This run uses the ASAP7 PDK with modified .lib files. The gates' delay, capacitance and power values were changed, so the results differ from those of the original ASAP7. The other PDK files (.lef, .gds, wire RC) are unchanged.

===== src/rtl/shr_unit.sv =====
// shr_unit: sequential right-shift register with start/busy/done handshake.
// Loads a word and a carry-in, then shifts right one bit per clock, amt times.
// Build option: define SHR_ROTATE_EN for rotate mode (fill = f[0], cin ignored);
// without it the register shifts logically (cin first, zeros afterwards).
module shr_unit #(
  parameter int WIDTH = 8,
  parameter int CNT_W = 3
) (
  input  logic             clk,
  input  logic             rst_n,
  input  logic             start,
  input  logic [WIDTH-1:0] d,
  input  logic             cin,
  input  logic [CNT_W-1:0] amt,
  output logic [WIDTH-1:0] f,
  output logic             cout,
  output logic             busy,
  output logic             done
);

  typedef enum logic [1:0] {
    IDLE  = 2'd0,
    SHIFT = 2'd1,
    DONE  = 2'd2
  } state_t;

  state_t           r_state;
  state_t           w_next;
  logic             w_accept;
  logic             w_fill;
  logic [WIDTH-1:0] r_f;
  logic             r_cout;
  logic [CNT_W-1:0] r_count;
  logic             r_done;

`ifdef SHR_ROTATE_EN
  // Rotate mode: the bit leaving the LSB re-enters at the MSB on every shift
  always_comb begin
    w_fill = r_f[0];
  end
`else
  logic r_first;
  logic r_cin;

  // Logical mode: the latched carry-in enters on the first shift, zeros after
  always_comb begin
    w_fill = 1'b0;
    if (r_first) begin
      w_fill = r_cin;
    end
  end

  // Latch cin at accept and track whether the next shift is the first one
  always_ff @(posedge clk or negedge rst_n) begin
    if (!rst_n) begin
      r_first <= 1'b0;
      r_cin   <= 1'b0;
    end else if (w_accept) begin
      r_first <= 1'b1;
      r_cin   <= cin;
    end else if (r_state == SHIFT) begin
      r_first <= 1'b0;
    end
  end
`endif

  // Next-state decode; start is only honoured in IDLE or DONE
  always_comb begin
    w_next   = r_state;
    w_accept = 1'b0;
    case (r_state)
      IDLE, DONE: begin
        if (start) begin
          w_accept = 1'b1;
          if (amt != '0) begin
            w_next = SHIFT;
          end else begin
            w_next = DONE;
          end
        end else if (r_state == DONE) begin
          w_next = IDLE;
        end
      end
      SHIFT: begin
        if (r_count == CNT_W'(1)) begin
          w_next = DONE;
        end
      end
      default: begin
        w_next = IDLE;
      end
    endcase
  end

  // State register plus the registered done pulse (high exactly while in DONE)
  always_ff @(posedge clk or negedge rst_n) begin
    if (!rst_n) begin
      r_state <= IDLE;
      r_done  <= 1'b0;
    end else begin
      r_state <= w_next;
      r_done  <= (w_next == DONE);
    end
  end

  // Datapath: load on accept, shift right through cout while in SHIFT, hold otherwise
  always_ff @(posedge clk or negedge rst_n) begin
    if (!rst_n) begin
      r_f     <= '0;
      r_cout  <= 1'b0;
      r_count <= '0;
    end else if (w_accept) begin
      r_f     <= d;
      r_cout  <= 1'b0;
      r_count <= amt;
    end else if (r_state == SHIFT) begin
      r_f     <= {w_fill, r_f[WIDTH-1:1]};
      r_cout  <= r_f[0];
      r_count <= r_count - CNT_W'(1);
    end
  end

  assign f    = r_f;
  assign cout = r_cout;
  assign busy = (r_state == SHIFT);
  assign done = r_done;

endmodule

===== config.mk =====
export PLATFORM = asap7
export DESIGN_NAME = shr_unit
export DESIGN_NICKNAME = d
export VERILOG_FILES = /design/src/rtl/shr_unit.sv
export SDC_FILE = /design/constraint.sdc
export NUM_CORES = 1
export LEC_CHECK = 0
export BC_NLDM_LIB_FILES = /design/modified/asap7sc7p5t_AO_RVT_FF_nldm_211120.lib /design/modified/asap7sc7p5t_INVBUF_RVT_FF_nldm_220122.lib /design/modified/asap7sc7p5t_OA_RVT_FF_nldm_211120.lib /design/modified/asap7sc7p5t_SIMPLE_RVT_FF_nldm_211120.lib /design/modified/asap7sc7p5t_SEQ_RVT_FF_nldm_220123.lib
export CAP_MARGIN = 25
export CORE_MARGIN = 1.5
export CORE_UTILIZATION = 40
export CORNER = BC
export CTS_CLUSTER_SIZE = 12
export DETAILED_ROUTE_END_ITERATION = 12
export DONT_BUFFER_PORTS = 1
export REMOVE_ABC_BUFFERS = 1
export SYNTH_ARGS = -nofsm -noshare
export SYNTH_HDL_FRONTEND = slang
export SYNTH_SLANG_ARGS = --single-unit

===== constraint.sdc =====
# times in ps, capacitances in fF
create_clock -name clk -period 310 [get_ports clk]
set_input_delay 15.5 -clock clk [delete_from_list [all_inputs] [get_ports clk]]
set_output_delay 15.5 -clock clk [all_outputs]
set_load 1 [all_outputs]

===== asap7_excerpts/config.mk =====
# Some lines of asap7/config.mk
# A value set with ?= is a default, which the design's own settings replace.
export DONT_USE_CELLS          = *x1p*_ASAP7* *xp*_ASAP7*
export DONT_USE_CELLS          += SDF* ICG*
export MIN_ROUTING_LAYER       ?= M2
export MIN_CLK_ROUTING_LAYER   ?= M4
export MAX_ROUTING_LAYER       ?= M7

===== asap7_excerpts/tech.lef =====
# Some lines of asap7/lef/asap7_tech_1x_201209.lef
LAYER M1
  TYPE ROUTING ;
  DIRECTION VERTICAL ;
  PITCH 0.036 ;
  WIDTH 0.018 ;
END M1
LAYER M2
  TYPE ROUTING ;
  DIRECTION HORIZONTAL ;
  WIDTH 0.018 ;
  PITCH 0.045 0.036 ;
END M2
LAYER M3
  TYPE ROUTING ;
  DIRECTION VERTICAL ;
  PITCH 0.036 ;
  WIDTH 0.018 ;
END M3
LAYER M4
  TYPE ROUTING ;
  DIRECTION HORIZONTAL ;
  PITCH 0.048 ;
  WIDTH 0.024 ;
END M4
LAYER M5
  TYPE ROUTING ;
  DIRECTION VERTICAL ;
  PITCH 0.048 ;
  WIDTH 0.024 ;
END M5
LAYER M6
  TYPE ROUTING ;
  DIRECTION HORIZONTAL ;
  PITCH 0.064 ;
  WIDTH 0.032 ;
END M6
LAYER M7
  TYPE ROUTING ;
  DIRECTION VERTICAL ;
  PITCH 0.064 ;
  WIDTH 0.032 ;
  TYPE ROUTING ;
  DIRECTION VERTICAL ;
END M7
# Some lines of asap7/lef/asap7sc7p5t_28_R_1x_220121a.lef
SITE asap7sc7p5t
  CLASS CORE ;
  SIZE 0.054 BY 0.270 ;
END asap7sc7p5t

===== asap7_excerpts/setRC.tcl =====
# Some lines of asap7/setRC.tcl
# kohm/um and fF/um, for estimates until the routed wires are extracted.
set_layer_rc -layer M2 -resistance 4.62311E-02 -capacitance 1.84542E-01
set_layer_rc -layer M3 -resistance 3.63251E-02 -capacitance 1.53955E-01
set_layer_rc -layer M4 -resistance 2.03083E-02 -capacitance 1.89434E-01
set_layer_rc -layer M5 -resistance 1.93005E-02 -capacitance 1.71593E-01
set_layer_rc -layer M6 -resistance 1.18619E-02 -capacitance 1.76146E-01
set_layer_rc -layer M7 -resistance 1.25311E-02 -capacitance 1.47030E-01
set_wire_rc -signal -resistance 3.23151E-02 -capacitance 1.73323E-01
set_wire_rc -clock -resistance 5.13971E-02 -capacitance 1.44549E-01

===== asap7_excerpts/modified/cells.lib =====
/* modified .lib: these are not the original PDK's values */
/* Excerpt of the modified library that the flow read. Cells: for some kinds of gate, the type with
   the most total area after synthesis of the first run. It also covers part of the worst setup path
   after synthesis of the first run. Some of that path's arcs have their delay table, with only the
   index points near the path's slews and loads. Where several tables fit an arc's edges, the
   slowest sets its delay; tables that set no delay on this path are left out. Further tables are
   examples, with their first few index points only. All files have the units and conditions of the
   first. Other cells, attributes and tables are omitted. */
/* /design/modified/asap7sc7p5t_AO_RVT_FF_nldm_211120.lib (modified) */
library (asap7sc7p5t_AO_RVT_FF_nldm_211120) {
  delay_model : table_lookup;
  capacitive_load_unit (1,ff);
  leakage_power_unit : "1pW";
  time_unit : "1ps";
  voltage_unit : "1V";
  nom_voltage : 0.77;
  lu_table_template (delay_template_7x7_x1) {
    variable_1 : input_net_transition;
    variable_2 : total_output_net_capacitance;
  }
  power_lut_template (power_template_7x7_x1) {
    variable_1 : input_transition_time;
    variable_2 : total_output_net_capacitance;
  }
  cell (AO221x1_ASAP7_75t_R) {
    area : 0.1458;
    pin (Y) {
      direction : output;
      function : "(A1 * A2) + (B1 * B2) + (C)";
      max_capacitance : 46.08;
      timing () {
        related_pin : "B1";
        timing_sense : positive_unate;
        timing_type : combinational;
        when : "(A1 * !A2 * B2 * !C)";
        cell_rise (delay_template_7x7_x1) {
          index_1 ("5, 10, 20");
          index_2 ("0.72, 1.44");
          values ( \
            "15.5842, 17.9811", \
            "16.828, 19.2171", \
            "19.4104, 21.7925" \
          );
        }
      }
    }
    pin (A1) {
      direction : input;
      capacitance : 0.519154;
      rise_capacitance : 0.511711;
      fall_capacitance : 0.519154;
    }
    pin (A2) {
      direction : input;
      capacitance : 0.48531;
      rise_capacitance : 0.482494;
      fall_capacitance : 0.48531;
    }
    pin (B1) {
      direction : input;
      capacitance : 0.564731;
      rise_capacitance : 0.564717;
      fall_capacitance : 0.564731;
    }
    pin (B2) {
      direction : input;
      capacitance : 0.53221;
      rise_capacitance : 0.53221;
      fall_capacitance : 0.527186;
    }
    pin (C) {
      direction : input;
      capacitance : 0.529068;
      rise_capacitance : 0.521421;
      fall_capacitance : 0.529068;
    }
  }
  cell (AO32x1_ASAP7_75t_R) {
    area : 0.11664;
    leakage_power () {
      value : 66.4604;
    }
    pin (Y) {
      direction : output;
      function : "(A1 * A2 * A3) + (B1 * B2)";
      max_capacitance : 46.08;
      internal_power () {
        related_pin : "B2";
        when : "(!A1 * !A2 * !A3 * B1)";
        rise_power (power_template_7x7_x1) {
          index_1 ("5, 10, 20");
          index_2 ("0.72, 1.44, 2.88");
          values ( \
            "0.152249, 0.157787, 0.164073", \
            "0.147916, 0.153068, 0.159305", \
            "0.143678, 0.145556, 0.152646" \
          );
        }
      }
    }
    pin (A1) {
      direction : input;
      capacitance : 0.550374;
      rise_capacitance : 0.545523;
      fall_capacitance : 0.550374;
    }
    pin (A2) {
      direction : input;
      capacitance : 0.46504;
      rise_capacitance : 0.46504;
      fall_capacitance : 0.461724;
    }
    pin (A3) {
      direction : input;
      capacitance : 0.512274;
      rise_capacitance : 0.512274;
      fall_capacitance : 0.508694;
    }
    pin (B1) {
      direction : input;
      capacitance : 0.48105;
      rise_capacitance : 0.480307;
      fall_capacitance : 0.48105;
    }
    pin (B2) {
      direction : input;
      capacitance : 0.438658;
      rise_capacitance : 0.438658;
      fall_capacitance : 0.433575;
    }
  }
  cell (AOI21x1_ASAP7_75t_R) {
    area : 0.11664;
    pin (Y) {
      direction : output;
      function : "(!A1 * !B) + (!A2 * !B)";
      max_capacitance : 23.04;
      timing () {
        related_pin : "B";
        timing_sense : negative_unate;
        timing_type : combinational;
        when : "(A1 * !A2)";
        cell_rise (delay_template_7x7_x1) {
          index_1 ("10, 20, 40");
          index_2 ("1.44, 2.88");
          values ( \
            "10.0856, 13.523", \
            "12.7463, 16.4513", \
            "16.3952, 21.2486" \
          );
        }
      }
    }
    pin (A1) {
      direction : input;
      capacitance : 1.22739;
      rise_capacitance : 1.21105;
      fall_capacitance : 1.22739;
    }
    pin (A2) {
      direction : input;
      capacitance : 1.07887;
      rise_capacitance : 1.07795;
      fall_capacitance : 1.07887;
    }
    pin (B) {
      direction : input;
      capacitance : 1.2292;
      rise_capacitance : 1.2292;
      fall_capacitance : 1.22674;
    }
  }
}
/* /design/modified/asap7sc7p5t_INVBUF_RVT_FF_nldm_220122.lib (modified) */
library (asap7sc7p5t_INVBUF_RVT_FF_nldm_211120) {
  lu_table_template (delay_template_7x7_x1) {
    variable_1 : input_net_transition;
    variable_2 : total_output_net_capacitance;
  }
  power_lut_template (power_template_7x7_x1) {
    variable_1 : input_transition_time;
    variable_2 : total_output_net_capacitance;
  }
  cell (BUFx6f_ASAP7_75t_R) {
    area : 0.1458;
    leakage_power () {
      value : 164.386;
    }
    pin (Y) {
      direction : output;
      function : "A";
      max_capacitance : 184.32;
      timing () {
        related_pin : "A";
        timing_sense : positive_unate;
        timing_type : combinational;
        cell_rise (delay_template_7x7_x1) {
          index_1 ("5, 10, 20, 40");
          index_2 ("5.76, 11.52");
          values ( \
            "17.5145, 21.5095", \
            "19.6456, 23.6059", \
            "23.1201, 27.0976", \
            "27.9088, 31.986" \
          );
        }
      }
    }
    pin (A) {
      direction : input;
      capacitance : 1.39982;
      rise_capacitance : 1.39982;
      fall_capacitance : 1.3961;
    }
  }
  cell (INVx1_ASAP7_75t_R) {
    area : 0.04374;
    leakage_power () {
      value : 27.0714;
    }
    pin (Y) {
      direction : output;
      function : "!A";
      max_capacitance : 46.08;
      timing () {
        related_pin : "A";
        timing_sense : negative_unate;
        timing_type : combinational;
        cell_rise (delay_template_7x7_x1) {
          index_1 ("5, 10");
          index_2 ("0.72, 1.44");
          values ( \
            "5.50842, 7.60293", \
            "7.07598, 9.38648" \
          );
        }
      }
      internal_power () {
        related_pin : "A";
        rise_power (power_template_7x7_x1) {
          index_1 ("5, 10, 20");
          index_2 ("0.72, 1.44, 2.88");
          values ( \
            "0.179531, 0.1849, 0.189306", \
            "0.172858, 0.176089, 0.17936", \
            "0.175189, 0.176451, 0.177505" \
          );
        }
      }
    }
    pin (A) {
      direction : input;
      capacitance : 0.60167;
      rise_capacitance : 0.601637;
      fall_capacitance : 0.60167;
    }
  }
}
/* /design/modified/asap7sc7p5t_OA_RVT_FF_nldm_211120.lib (modified) */
library (asap7sc7p5t_OA_RVT_FF_nldm_211120) {
  lu_table_template (delay_template_7x7_x1) {
    variable_1 : input_net_transition;
    variable_2 : total_output_net_capacitance;
  }
  cell (OA22x2_ASAP7_75t_R) {
    area : 0.1458;
    leakage_power () {
      value : 59.1399;
    }
    pin (Y) {
      direction : output;
      function : "(A1 * B1) + (A1 * B2) + (A2 * B1) + (A2 * B2)";
      max_capacitance : 92.16;
      timing () {
        related_pin : "A1";
        timing_sense : positive_unate;
        timing_type : combinational;
        cell_rise (delay_template_7x7_x1) {
          index_1 ("5, 10, 20");
          index_2 ("1.44, 2.88");
          values ( \
            "19.2846, 22.1947", \
            "20.8178, 23.7603", \
            "24.3314, 27.2375" \
          );
        }
      }
    }
    pin (A1) {
      direction : input;
      capacitance : 0.586381;
      rise_capacitance : 0.579042;
      fall_capacitance : 0.586381;
    }
    pin (A2) {
      direction : input;
      capacitance : 0.623607;
      rise_capacitance : 0.623316;
      fall_capacitance : 0.623607;
    }
    pin (B1) {
      direction : input;
      capacitance : 0.540675;
      rise_capacitance : 0.540675;
      fall_capacitance : 0.540344;
    }
    pin (B2) {
      direction : input;
      capacitance : 0.593478;
      rise_capacitance : 0.593478;
      fall_capacitance : 0.587156;
    }
  }
}
/* /design/modified/asap7sc7p5t_SIMPLE_RVT_FF_nldm_211120.lib (modified) */
library (asap7sc7p5t_SIMPLE_RVT_FF_nldm_250407) {
  lu_table_template (delay_template_7x7) {
    variable_1 : input_net_transition;
    variable_2 : total_output_net_capacitance;
  }
  cell (AND2x4_ASAP7_75t_R) {
    area : 0.1458;
    cell_leakage_power : 116.981;
    leakage_power () {
      value : 116.981;
    }
    pin (Y) {
      direction : output;
      function : "(A * B)";
      max_capacitance : 184.32;
      timing () {
        related_pin : "B";
        timing_sense : positive_unate;
        timing_type : combinational;
        cell_fall (delay_template_7x7) {
          index_1 ("20, 40");
          index_2 ("5.76, 11.52");
          values ( \
            "25.2987, 30.0374", \
            "31.2287, 36.1081" \
          );
        }
      }
    }
    pin (A) {
      direction : input;
      capacitance : 1.01546;
      rise_capacitance : 1.01546;
      fall_capacitance : 0.995112;
    }
    pin (B) {
      direction : input;
      capacitance : 0.97857;
      rise_capacitance : 0.976833;
      fall_capacitance : 0.97857;
    }
  }
  cell (NAND2x1_ASAP7_75t_R) {
    area : 0.08748;
    cell_leakage_power : 60.6089;
    leakage_power () {
      value : 60.6089;
    }
    pin (Y) {
      direction : output;
      function : "(!A) + (!B)";
      max_capacitance : 46.08;
      timing () {
        related_pin : "A";
        timing_sense : negative_unate;
        timing_type : combinational;
        cell_rise (delay_template_7x7) {
          index_1 ("5, 10");
          index_2 ("0.72, 1.44, 2.88");
          values ( \
            "10.3141, 12.9771, 18.1536", \
            "12.494, 15.1729, 20.3846" \
          );
        }
      }
    }
    pin (A) {
      direction : input;
      capacitance : 1.2732;
      rise_capacitance : 1.2732;
      fall_capacitance : 1.23347;
    }
    pin (B) {
      direction : input;
      capacitance : 1.27505;
      rise_capacitance : 1.27315;
      fall_capacitance : 1.27505;
    }
  }
  cell (NOR2x1_ASAP7_75t_R) {
    area : 0.08748;
    cell_leakage_power : 32.5698;
    leakage_power () {
      value : 32.5698;
    }
    pin (Y) {
      direction : output;
      function : "(!A * !B)";
      max_capacitance : 46.08;
      timing () {
        related_pin : "A";
        timing_sense : negative_unate;
        timing_type : combinational;
        cell_rise (delay_template_7x7) {
          index_1 ("5, 10, 20");
          index_2 ("0.72, 1.44");
          values ( \
            "8.03138, 10.2675", \
            "9.47399, 11.7814", \
            "11.3325, 14.0836" \
          );
        }
      }
    }
    pin (A) {
      direction : input;
      capacitance : 1.14391;
      rise_capacitance : 1.10539;
      fall_capacitance : 1.14391;
    }
    pin (B) {
      direction : input;
      capacitance : 1.1594;
      rise_capacitance : 1.1594;
      fall_capacitance : 1.15734;
    }
  }
  cell (OR3x1_ASAP7_75t_R) {
    area : 0.08748;
    cell_leakage_power : 45.8682;
    leakage_power () {
      value : 45.8682;
    }
    pin (Y) {
      direction : output;
      function : "(A) + (B) + (C)";
      max_capacitance : 46.08;
      timing () {
        related_pin : "A";
        timing_sense : positive_unate;
        timing_type : combinational;
        cell_rise (delay_template_7x7) {
          index_1 ("5, 10, 20");
          index_2 ("0.72, 1.44");
          values ( \
            "10.8842, 13.152", \
            "12.4175, 14.6882", \
            "14.5118, 16.8152" \
          );
        }
      }
    }
    pin (A) {
      direction : input;
      capacitance : 0.869414;
      rise_capacitance : 0.869414;
      fall_capacitance : 0.867781;
    }
    pin (B) {
      direction : input;
      capacitance : 0.815539;
      rise_capacitance : 0.799942;
      fall_capacitance : 0.815539;
    }
    pin (C) {
      direction : input;
      capacitance : 0.859536;
      rise_capacitance : 0.842107;
      fall_capacitance : 0.859536;
    }
  }
  cell (TIEHIx1_ASAP7_75t_R) {
    area : 0.04374;
    cell_leakage_power : 0.544853;
    leakage_power () {
      value : 0.544853;
    }
    pin (H) {
      direction : output;
      function : "1";
    }
  }
}
/* /design/modified/asap7sc7p5t_SEQ_RVT_FF_nldm_220123.lib (modified) */
library (asap7sc7p5t_SEQ_RVT_FF_nldm_220123) {
  lu_table_template (delay_template_7x7) {
    variable_1 : input_net_transition;
    variable_2 : total_output_net_capacitance;
  }
  power_lut_template (passive_power_template_7x1) {
    variable_1 : input_transition_time;
  }
  cell (DFFASRHQNx1_ASAP7_75t_R) {
    area : 0.37908;
    leakage_power () {
      value : 85.802;
    }
    pin (QN) {
      direction : output;
      function : "IQN";
      max_capacitance : 46.08;
      timing () {
        related_pin : "CLK";
        timing_sense : non_unate;
        timing_type : rising_edge;
        cell_fall (delay_template_7x7) {
          index_1 ("5, 10");
          index_2 ("1.44, 2.88, 5.76");
          values ( \
            "48.9332, 56.5755, 68.2318", \
            "50.7933, 58.4363, 70.0891" \
          );
        }
      }
    }
    pin (CLK) {
      direction : input;
      capacitance : 0.452837;
      rise_capacitance : 0.452837;
      fall_capacitance : 0.452662;
      internal_power () {
        when : "(!D * !RESETN * !SETN * !QN)";
        rise_power (passive_power_template_7x1) {
          index_1 ("5, 10, 20");
          values ( \
            "0.4014, 0.395592, 0.389966" \
          );
        }
      }
    }
    pin (D) {
      direction : input;
      capacitance : 0.561086;
      rise_capacitance : 0.561086;
      fall_capacitance : 0.55846;
    }
    pin (RESETN) {
      direction : input;
      capacitance : 0.722618;
      rise_capacitance : 0.722618;
      fall_capacitance : 0.720273;
    }
    pin (SETN) {
      direction : input;
      capacitance : 1.04801;
      rise_capacitance : 1.0459;
      fall_capacitance : 1.04801;
    }
    ff (IQN,IQNN) {
      clear : "!SETN";
      clocked_on : "CLK";
      next_state : "!D";
      preset : "!RESETN";
    }
  }
}

# results with the modified .lib
[The excerpt's cells in the synthesized netlist of the first run]
Instances and area
  DFFASRHQNx1: count 16, area of all instances 6.065 sq um
  AO32x1: count 11, area of all instances 1.283 sq um
  INVx1: count 16, area of all instances 0.700 sq um
  AND2x4: count 2, area of all instances 0.292 sq um
  BUFx6f: count 2, area of all instances 0.292 sq um
  OR3x1: count 2, area of all instances 0.175 sq um
  AO221x1: count 1, area of all instances 0.146 sq um
  OA22x2: count 1, area of all instances 0.146 sq um
  AOI21x1: count 1, area of all instances 0.117 sq um
  NAND2x1: count 1, area of all instances 0.087 sq um
  NOR2x1: count 1, area of all instances 0.087 sq um
  TIEHIx1: count 1, area of all instances 0.044 sq um
  other types (9): count 20, area of all instances 1.910 sq um
  all cells: count 75, area of all instances 11.343 sq um

[Cell delays on the worst setup path before layout of the first run]
No wires, ideal clock.
Start of the path
  kind: register to register
  launch clock arrival: 0.0 ps
Arcs
  DFFASRHQNx1: timing arc CLK -> QN, transitions rise -> fall, input transition 0.0 ps, load capacitance 2.76 fF, arc delay 54.1 ps, arrival at the output 54.1 ps
  AND2x4: timing arc B -> Y, transitions fall -> fall, input transition 31.7 ps, load capacitance 5.99 fF, arc delay 29.0 ps, arrival at the output 83.1 ps
  AOI21x1: timing arc B -> Y, transitions fall -> rise, input transition 14.3 ps, load capacitance 2.02 fF, arc delay 12.6 ps, arrival at the output 95.7 ps
  BUFx6f: timing arc A -> Y, transitions rise -> rise, input transition 18.8 ps, load capacitance 6.07 fF, arc delay 22.9 ps, arrival at the output 118.6 ps
  AO221x1: timing arc B1 -> Y, transitions rise -> rise, input transition 13.2 ps, load capacitance 0.56 fF, arc delay 17.1 ps, arrival at the output 135.8 ps
End of the path
  data arrival time: 135.8 ps
  required time: 292.1 ps
  path slack: 156.3 ps

# results with the modified .lib
==> results of run 1 <==
[cell families after synthesis]
| logic type | synth area share [%] |
|---|---|
| other | 0.3856 |
| AOI/OAI and AO/OA | 26.61 |
| buffers and inverters | 10.54 |
| and+or+nand+nor | 8.997 |
| DFF | 53.47 |
[what timing repair did]
item | 4_1_cts | 5_1_grt
hold buffers | 31 | 0
setup endpoints to repair | 0 | 0
endpoints found under the hold margin | 31 | 0
[cell usage in the layout, fill, tap and decap left out, drive strengths merged]
cell       count
BUF           35
AND4           2
NAND2          1
OR2            1
OR3            2
AO21          11
OA22           1
NOR2           1
AND3           1
TIEHI         16
INV           17
AO221          2
DFFASRHQN     16
AND2           2
AO32          11
AOI211         1
AOI21          1
[metrics by stage]
step	setup WS, ps	utilization (%)	instances	hold WS [ps]
final	114.8	56.44	159	3.154
after global routing	108.2	56.44	159	1.655
after CTS	116.2	56.44	159	2.020
after detailed placement	135.6	46.67	124	-4.611
after global placement	137.8	46.67	124	-4.633
after floorplan	145.7	-	86	-4.953
[power by group]
part           leakage, nW  switching [mW]  internal, mW
clock                0.178          0.0249        0.0276
sequential           0.821          0.0297         0.157
combinational         2.86          0.0981         0.122
[sequential cells by signal, indices dropped and copies added (netlist names)]
name and flops:
cout 1, done 1, f 8, r_cin 1, r_count 3, r_first 1, r_state 1
[routing by layer]
layer	vias up	GRT usage, %	wire (um)
M1	340	-	-
M2	486	9.193	89
M3	73	7.647	111
M4	16	2.162	30
M5	0	2.198	14
M6	0	0	0
M7	-	0	0
[cell type report]
| type | count | area share, % |
|---|---|---|
| clock buffer | 4 | 2.569 |
| inverter | 17 | 4.948 |
| multi-input combinational | 37 | 26.36 |
| sequential | 16 | 39.58 |
| tap | 38 | 7.231 |
| tie | 16 | 4.567 |
| timing repair buffer | 31 | 14.75 |
[worst paths after layout]
kind / end / slack, ps / depth (start not counted)
worst min-delay path: r_state[0] / 3 / 3
worst min register to register: cout / 57 / 2
min in group asynchronous: r_first / 6 / 3
max in group asynchronous: f[2] / 288 / 3
worst max register to register: r_count[2] / 115 / 5
worst max-delay path: r_count[2] / 115 / 5
[critical path: cells and delay by family (launching register included)]
| kind | cells | cell delay (ps) |
|---|---|---|
| DFF | 1 | 64 |
| buffers and inverters | 1 | 17 |
| and+or+nand+nor | 1 | 34 |
| AOI/OAI and AO/OA | 3 | 66 |
==> run_results.csv, run 1 <==
group,metric,value,unit
finish,multi_input_comb_area,4.039,sq um
drt,via_per_inst,5.755,
timing,finalSetupTns,0,ps
clocking,htree_levels,1,
timing,finalCriticalPeriod,195.2,ps
clocking,cts_tree,"done",
drt,routed_wl,246,um
global_route,grt_pass1_wl,380,um
placement,placed_cell_area,12.67,sq um
clocking,clk_pin_slew,28,ps
yosys,syn_area_per_cell,0.1512,sq um
floorplanning,fp.dieH,8.325,um
timing,hold_viol_final,0,
clocking,root_buffer,"BUFx2",
run_status,status,"complete, no violations",
drt,routedWlPerCell,1.547,um
floorplanning,pin_count,26,
finish,seqCellArea,6.065,sq um
drt,first_iter_violations,10,
clocking,cts_buffer_depth,2,
clocking,cts_setup_buffers,0,
timing,setup_viol,0,
worst_setup_path,cp-end-kind,"flop",
worst_hold_path,hp-start,"amt[1]",
worst_setup_path,path_cells,"AND2x4 > AOI21x1 > AO21x1 > AO221x2 > BUFx2",
placement,gp_congestion,0.4817,
finish,diodes,0,
finish,drive_above_1_share,35.54,%
worst_setup_path,startpoint,"r_state[0]",
timing,fin_crit_sh,62.97,%
clocking,cts_made_buffers,3,
timing,skew,3.064,ps
yosys,netlist_instances,75,
global_route,grt_pass1_vias,847,
worst_setup_path,worstReg2RegStart,"r_state[0]",
floorplanning,die_w,8.325,um
global_route,grtUsageTotal,4.289,%
yosys,ys_seq_area_share,53.47,%
drt,route.detailed.drc,0,
power,leakage,3.858,nW
power,power_density,29980,nW/um^2
drt,drtPass1Iterations,3,
worst_setup_path,crit_type,"reg2reg",
floorplanning,dieArea,69.31,sq um
timing,slew_headroom,73.78,%
timing,drv_slew,0,
timing,fmax,5123,MHz
worst_setup_path,cp_max_fo,18,
yosys,netlist_area,11.34,sq um
drt,via_count,915,
finish,fin_nets,137,
yosys,post_synth_num_cell_types,21,
worst_setup_path,cp_slowest_cell,"DFFASRHQNx1",
power,vdd_drop_max,0.01236,V
placement,port_buffers,0,
yosys,synthTopCellsByCount,"DFFASRHQNx1, INVx1, AO32x1",
global_route,gr-total-overflow,0,
worst_setup_path,worstPathRequired,344,ps
clocking,cts_resized,0,
yosys,synth.largest_area_cell,"DFFASRHQNx1",
global_route,grt_max_degree,19,
clocking,cts_num_sinks,16,
floorplanning,initial_core_util,41.78,%
yosys,synth_warnings,1,
timing,tightest_slew,83.90,ps
power,total_power,0.4594,mW
finish,fill_cells,139,
worst_setup_path,cp_data_arrival_time,229,ps
worst_setup_path,critical-path-max-stage-delay,64,ps
yosys,async_flop_share,100.0,%
clocking,clk_latency,45,ps
floorplanning,fp.coreArea,27.15,sq um
yosys,synthTopCellsByArea,"DFFASRHQNx1, AO32x1, AO21x1, INVx1, AND2x4",
drt,final_antenna_net_count,0,
flow_run,cap_violations,0,
finish,fin_area,15.32,sq um
finish,area_growth_syn_to_layout,35.09,%
worst_hold_path,hold_class,"in2reg",
yosys,synth_top_area_share,53.47,%
yosys,synth_flop_cell,"DFFASRHQNx1",
worst_setup_path,cp-start-kind,"flop",
yosys,yosys_register_bits,16,
timing,rsz0062_at_grt,"false",
placement,hpwl,169.2,um
floorplanning,rows,19,
Note: power is estimated with default switching activity, not from simulation.
==> run 2, diff against run 1 <==
--- a/config.mk
+++ b/config.mk
@@ -5,6 +5,7 @@
 export SDC_FILE = /design/constraint.sdc
 export NUM_CORES = 1
 export LEC_CHECK = 0
+export ABC_AREA = 1
 export BC_NLDM_LIB_FILES = /design/modified/asap7sc7p5t_AO_RVT_FF_nldm_211120.lib /design/modified/asap7sc7p5t_INVBUF_RVT_FF_nldm_220122.lib /design/modified/asap7sc7p5t_OA_RVT_FF_nldm_211120.lib /design/modified/asap7sc7p5t_SIMPLE_RVT_FF_nldm_211120.lib /design/modified/asap7sc7p5t_SEQ_RVT_FF_nldm_220123.lib
 export CAP_MARGIN = 25
 export CORE_MARGIN = 1.5
==> constraint.sdc (replaced) <==
# times in ps, capacitances in fF
create_clock -name clk -period 200 [get_ports clk]
set_input_delay 10 -clock clk [delete_from_list [all_inputs] [get_ports clk]]
set_output_delay 10 -clock clk [all_outputs]
set_load 1 [all_outputs]
# results with the modified .lib
==> run 2 against run 1 <==
Non-clock buffer count is 18 higher. Sequential power is 61% higher. Clock skew is 0.30 ps lower. Total power is 71% higher.
==> run_results.csv, run 2 <==
group,metric,value,unit
worst_hold_path,hold_class,"in2async",
drt,routed_wl,262,um
run_status,status,"complete, no violations",
drt,via_count,1000,
timing,skew,2.759,ps
clocking,cts_buffer_depth,2,
worst_setup_path,worstPathRequired,233,ps
finish,drive_above_1_share,40.27,%
flow_run,cap_violations,0,
yosys,yosys_register_bits,16,
yosys,yosysMostFrequentCell,"INVx1",
floorplanning,fp.coreArea,30.62,sq um
floorplanning,rows,20,
yosys,netlist_area,12.98,sq um
drt,dr_wl_m4,19,um
clocking,clk_pin_slew,28,ps
finish,fin_cells,189,
drt,route.detailed.drc,0,
finish,diodes,0,
clocking,root_buffer,"BUFx2",
finish,area_growth_syn_to_layout,40.56,%
finish,final_cell_mix,"BUFx2, INVx1, DFFASRHQNx1, TIEHIx1, AOI22x1",
yosys,synth_flop_cell,"DFFASRHQNx1",
drt,final_antenna_net_count,0,
worst_setup_path,critical-path-max-stage-delay,76,ps
floorplanning,dieArea,75.60,sq um
timing,setup_viol,0,
drt,via_per_inst,5.291,
finish,fill_cells,153,
timing,fmax,5145,MHz
worst_setup_path,r2r-end,"r_cin",
drt,first_iter_violations,33,
clocking,cts_tree,"done",
power,vdd_drop_max,0.01829,V
drt,routedWlPerCell,1.386,um
timing,drv_slew,0,
worst_setup_path,cp_data_arrival_time,228,ps
worst_setup_path,cp_max_fo,10,
worst_setup_path,cp-end-kind,"flop",
worst_setup_path,startpoint,"r_state[0]",
placement,gp_congestion,0.4885,
yosys,async_flop_share,100.0,%
drt,wl_m2,93,um
global_route,grt_max_degree,17,
finish,largest_register_ffs,8,
timing,rsz0062_at_grt,"false",
finish,fin_util,59.57,%
power,power_density,43190,nW/um^2
clocking,cts_made_buffers,3,
timing,hold_viol_final,0,
global_route,gr-total-overflow,0,
finish,layout_commonest_cell,"BUFx2",
yosys,synth_top_area_share,46.74,%
worst_setup_path,rrSetupSlack,6,ps
worst_setup_path,reg2regPathDepth,5,
yosys,synthTopCellsByCount,"INVx1, DFFASRHQNx1, AOI22x1",
timing,holdWs,0.03854,ps
timing,fin_crit_sh,97.18,%
worst_setup_path,path_cells,"INVx4 > NOR2x2 > BUFx3 > AO21x1 > BUFx2",
timing,finalCriticalPeriod,194.4,ps
yosys,synth.largest_area_cell,"DFFASRHQNx1",
worst_setup_path,crit_type,"reg2reg",
worst_setup_path,crit_path_end,"r_cin",
power,leakage,4.932,nW
yosys,synth_warnings,1,
global_route,grtUsageTotal,4.521,%
clocking,cts_num_sinks,16,
worst_setup_path,worstReg2RegStart,"r_state[0]",
global_route,grt_pass1_wl,448,um
floorplanning,fp.dieH,8.695,um
placement,placedCellCount,140,
floorplanning,initial_core_util,42.38,%
placement,hpwl,191.1,um
clocking,htree_levels,1,
timing,tightest_slew,63.57,ps
placement,port_buffers,0,
timing,finalSetupTns,0,ps
global_route,grt_pass1_vias,952,
drt,drtPass1Iterations,2,
floorplanning,die_w,8.695,um
timing,slew_headroom,80.13,%
floorplanning,pin_count,26,
finish,fin_nets,165,
yosys,synthTopCellsByArea,"DFFASRHQNx1, AOI22x1, OAI21x1, INVx1, BUFx12f",
clocking,clk_latency,44,ps
yosys,syn_area_per_cell,0.1545,sq um
worst_setup_path,cp-start-kind,"flop",
worst_setup_path,cp_slowest_cell,"DFFASRHQNx1",
yosys,post_synth_num_cell_types,20,
yosys,ys_seq_area_share,46.74,%
yosys,netlist_instances,84,
drt,wl_m3,128,um
run 2: cell count changes in the layout (fill, tap and decap cells not counted), sizes merged, moves of 4 or more:
cell   change
NOR2       +4
OAI21     +11
AO32      -11
AO21       -9
BUF       +18
AOI22     +12
INV        +6
run 2: kinds of logic (layout without fill, tap and decap cells):
logic type	count (synthesis)	after routing	synth area share, %
AND/OR/NAND/NOR	11	11	9.775
other	1	16	0.3371
AO/OA/AOI/OAI	30	30	29.89
buffers and inverters	26	76	13.26
flip-flops	16	16	46.74
run 2: critical path: cells and delay by family (launching register included):
kind	cells	cell delay [ps]
compound gates	1	15
buf+inv	3	66
flops	1	76
simple gates	1	22
run 2: repair_timing:
| action | 4_1_cts | 5_1_grt |
|---|---|---|
| resized for setup | 0 | 0 |
| hold endpoints to repair | 30 | 0 |
| hold buffers | 44 | 0 |
| endpoints found under the setup margin | 1 | 0 |
| setup buffers | 1 | 0 |
run 2: per-stage QoR:
stage | power [mW] | area (sq um) | worst slack (ps)
after floorplan | 0.6087 | 13.03 | 1.916
after global placement | 0.6622 | 14.55 | 15.18
after detailed placement | 0.6652 | 14.55 | 12.19
after CTS | 0.7907 | 18.24 | 6.743
after global routing | 0.8176 | 18.24 | 0.6591
final | 0.7878 | 18.24 | 5.643
run 2: layout make-up:
class / instances / area [sq um] / area share [%]
well taps: 40 / 1.166 / 6.395
tie cells: 16 / 0.6998 / 3.837
inverters: 23 / 1.123 / 6.155
repair buffers: 49 / 3.645 / 19.98
flip-flops and latches: 16 / 6.065 / 33.25
multi-input cells: 41 / 5.147 / 28.22
clock buffers: 4 / 0.3937 / 2.158
run 2: worst min-delay path by stage:
stage	start	to	depth (start not counted)
floorplan	rst_n	cout	0
global placement	rst_n	f[1]	0
detailed placement	rst_n	f[1]	0
CTS	rst_n	r_count[1]	3
global route	rst_n	r_count[0]	3
finish	rst_n	cout	3
run 2: power by group:
| group | switching [mW] | internal [mW] |
|---|---|---|
| clock network | 0.0379 | 0.0427 |
| registers | 0.0569 | 0.244 |
| logic | 0.239 | 0.167 |
run 2: metal layers:
metal	vias to the layer above	part of all wire, %	GRT usage [%]
M2	535	35	9.602
M1	386	-	-
M5	0	7.6	2.489
M4	23	7.3	1.332
M3	56	49	8.748
M6	0	0	0
M7	-	0	0
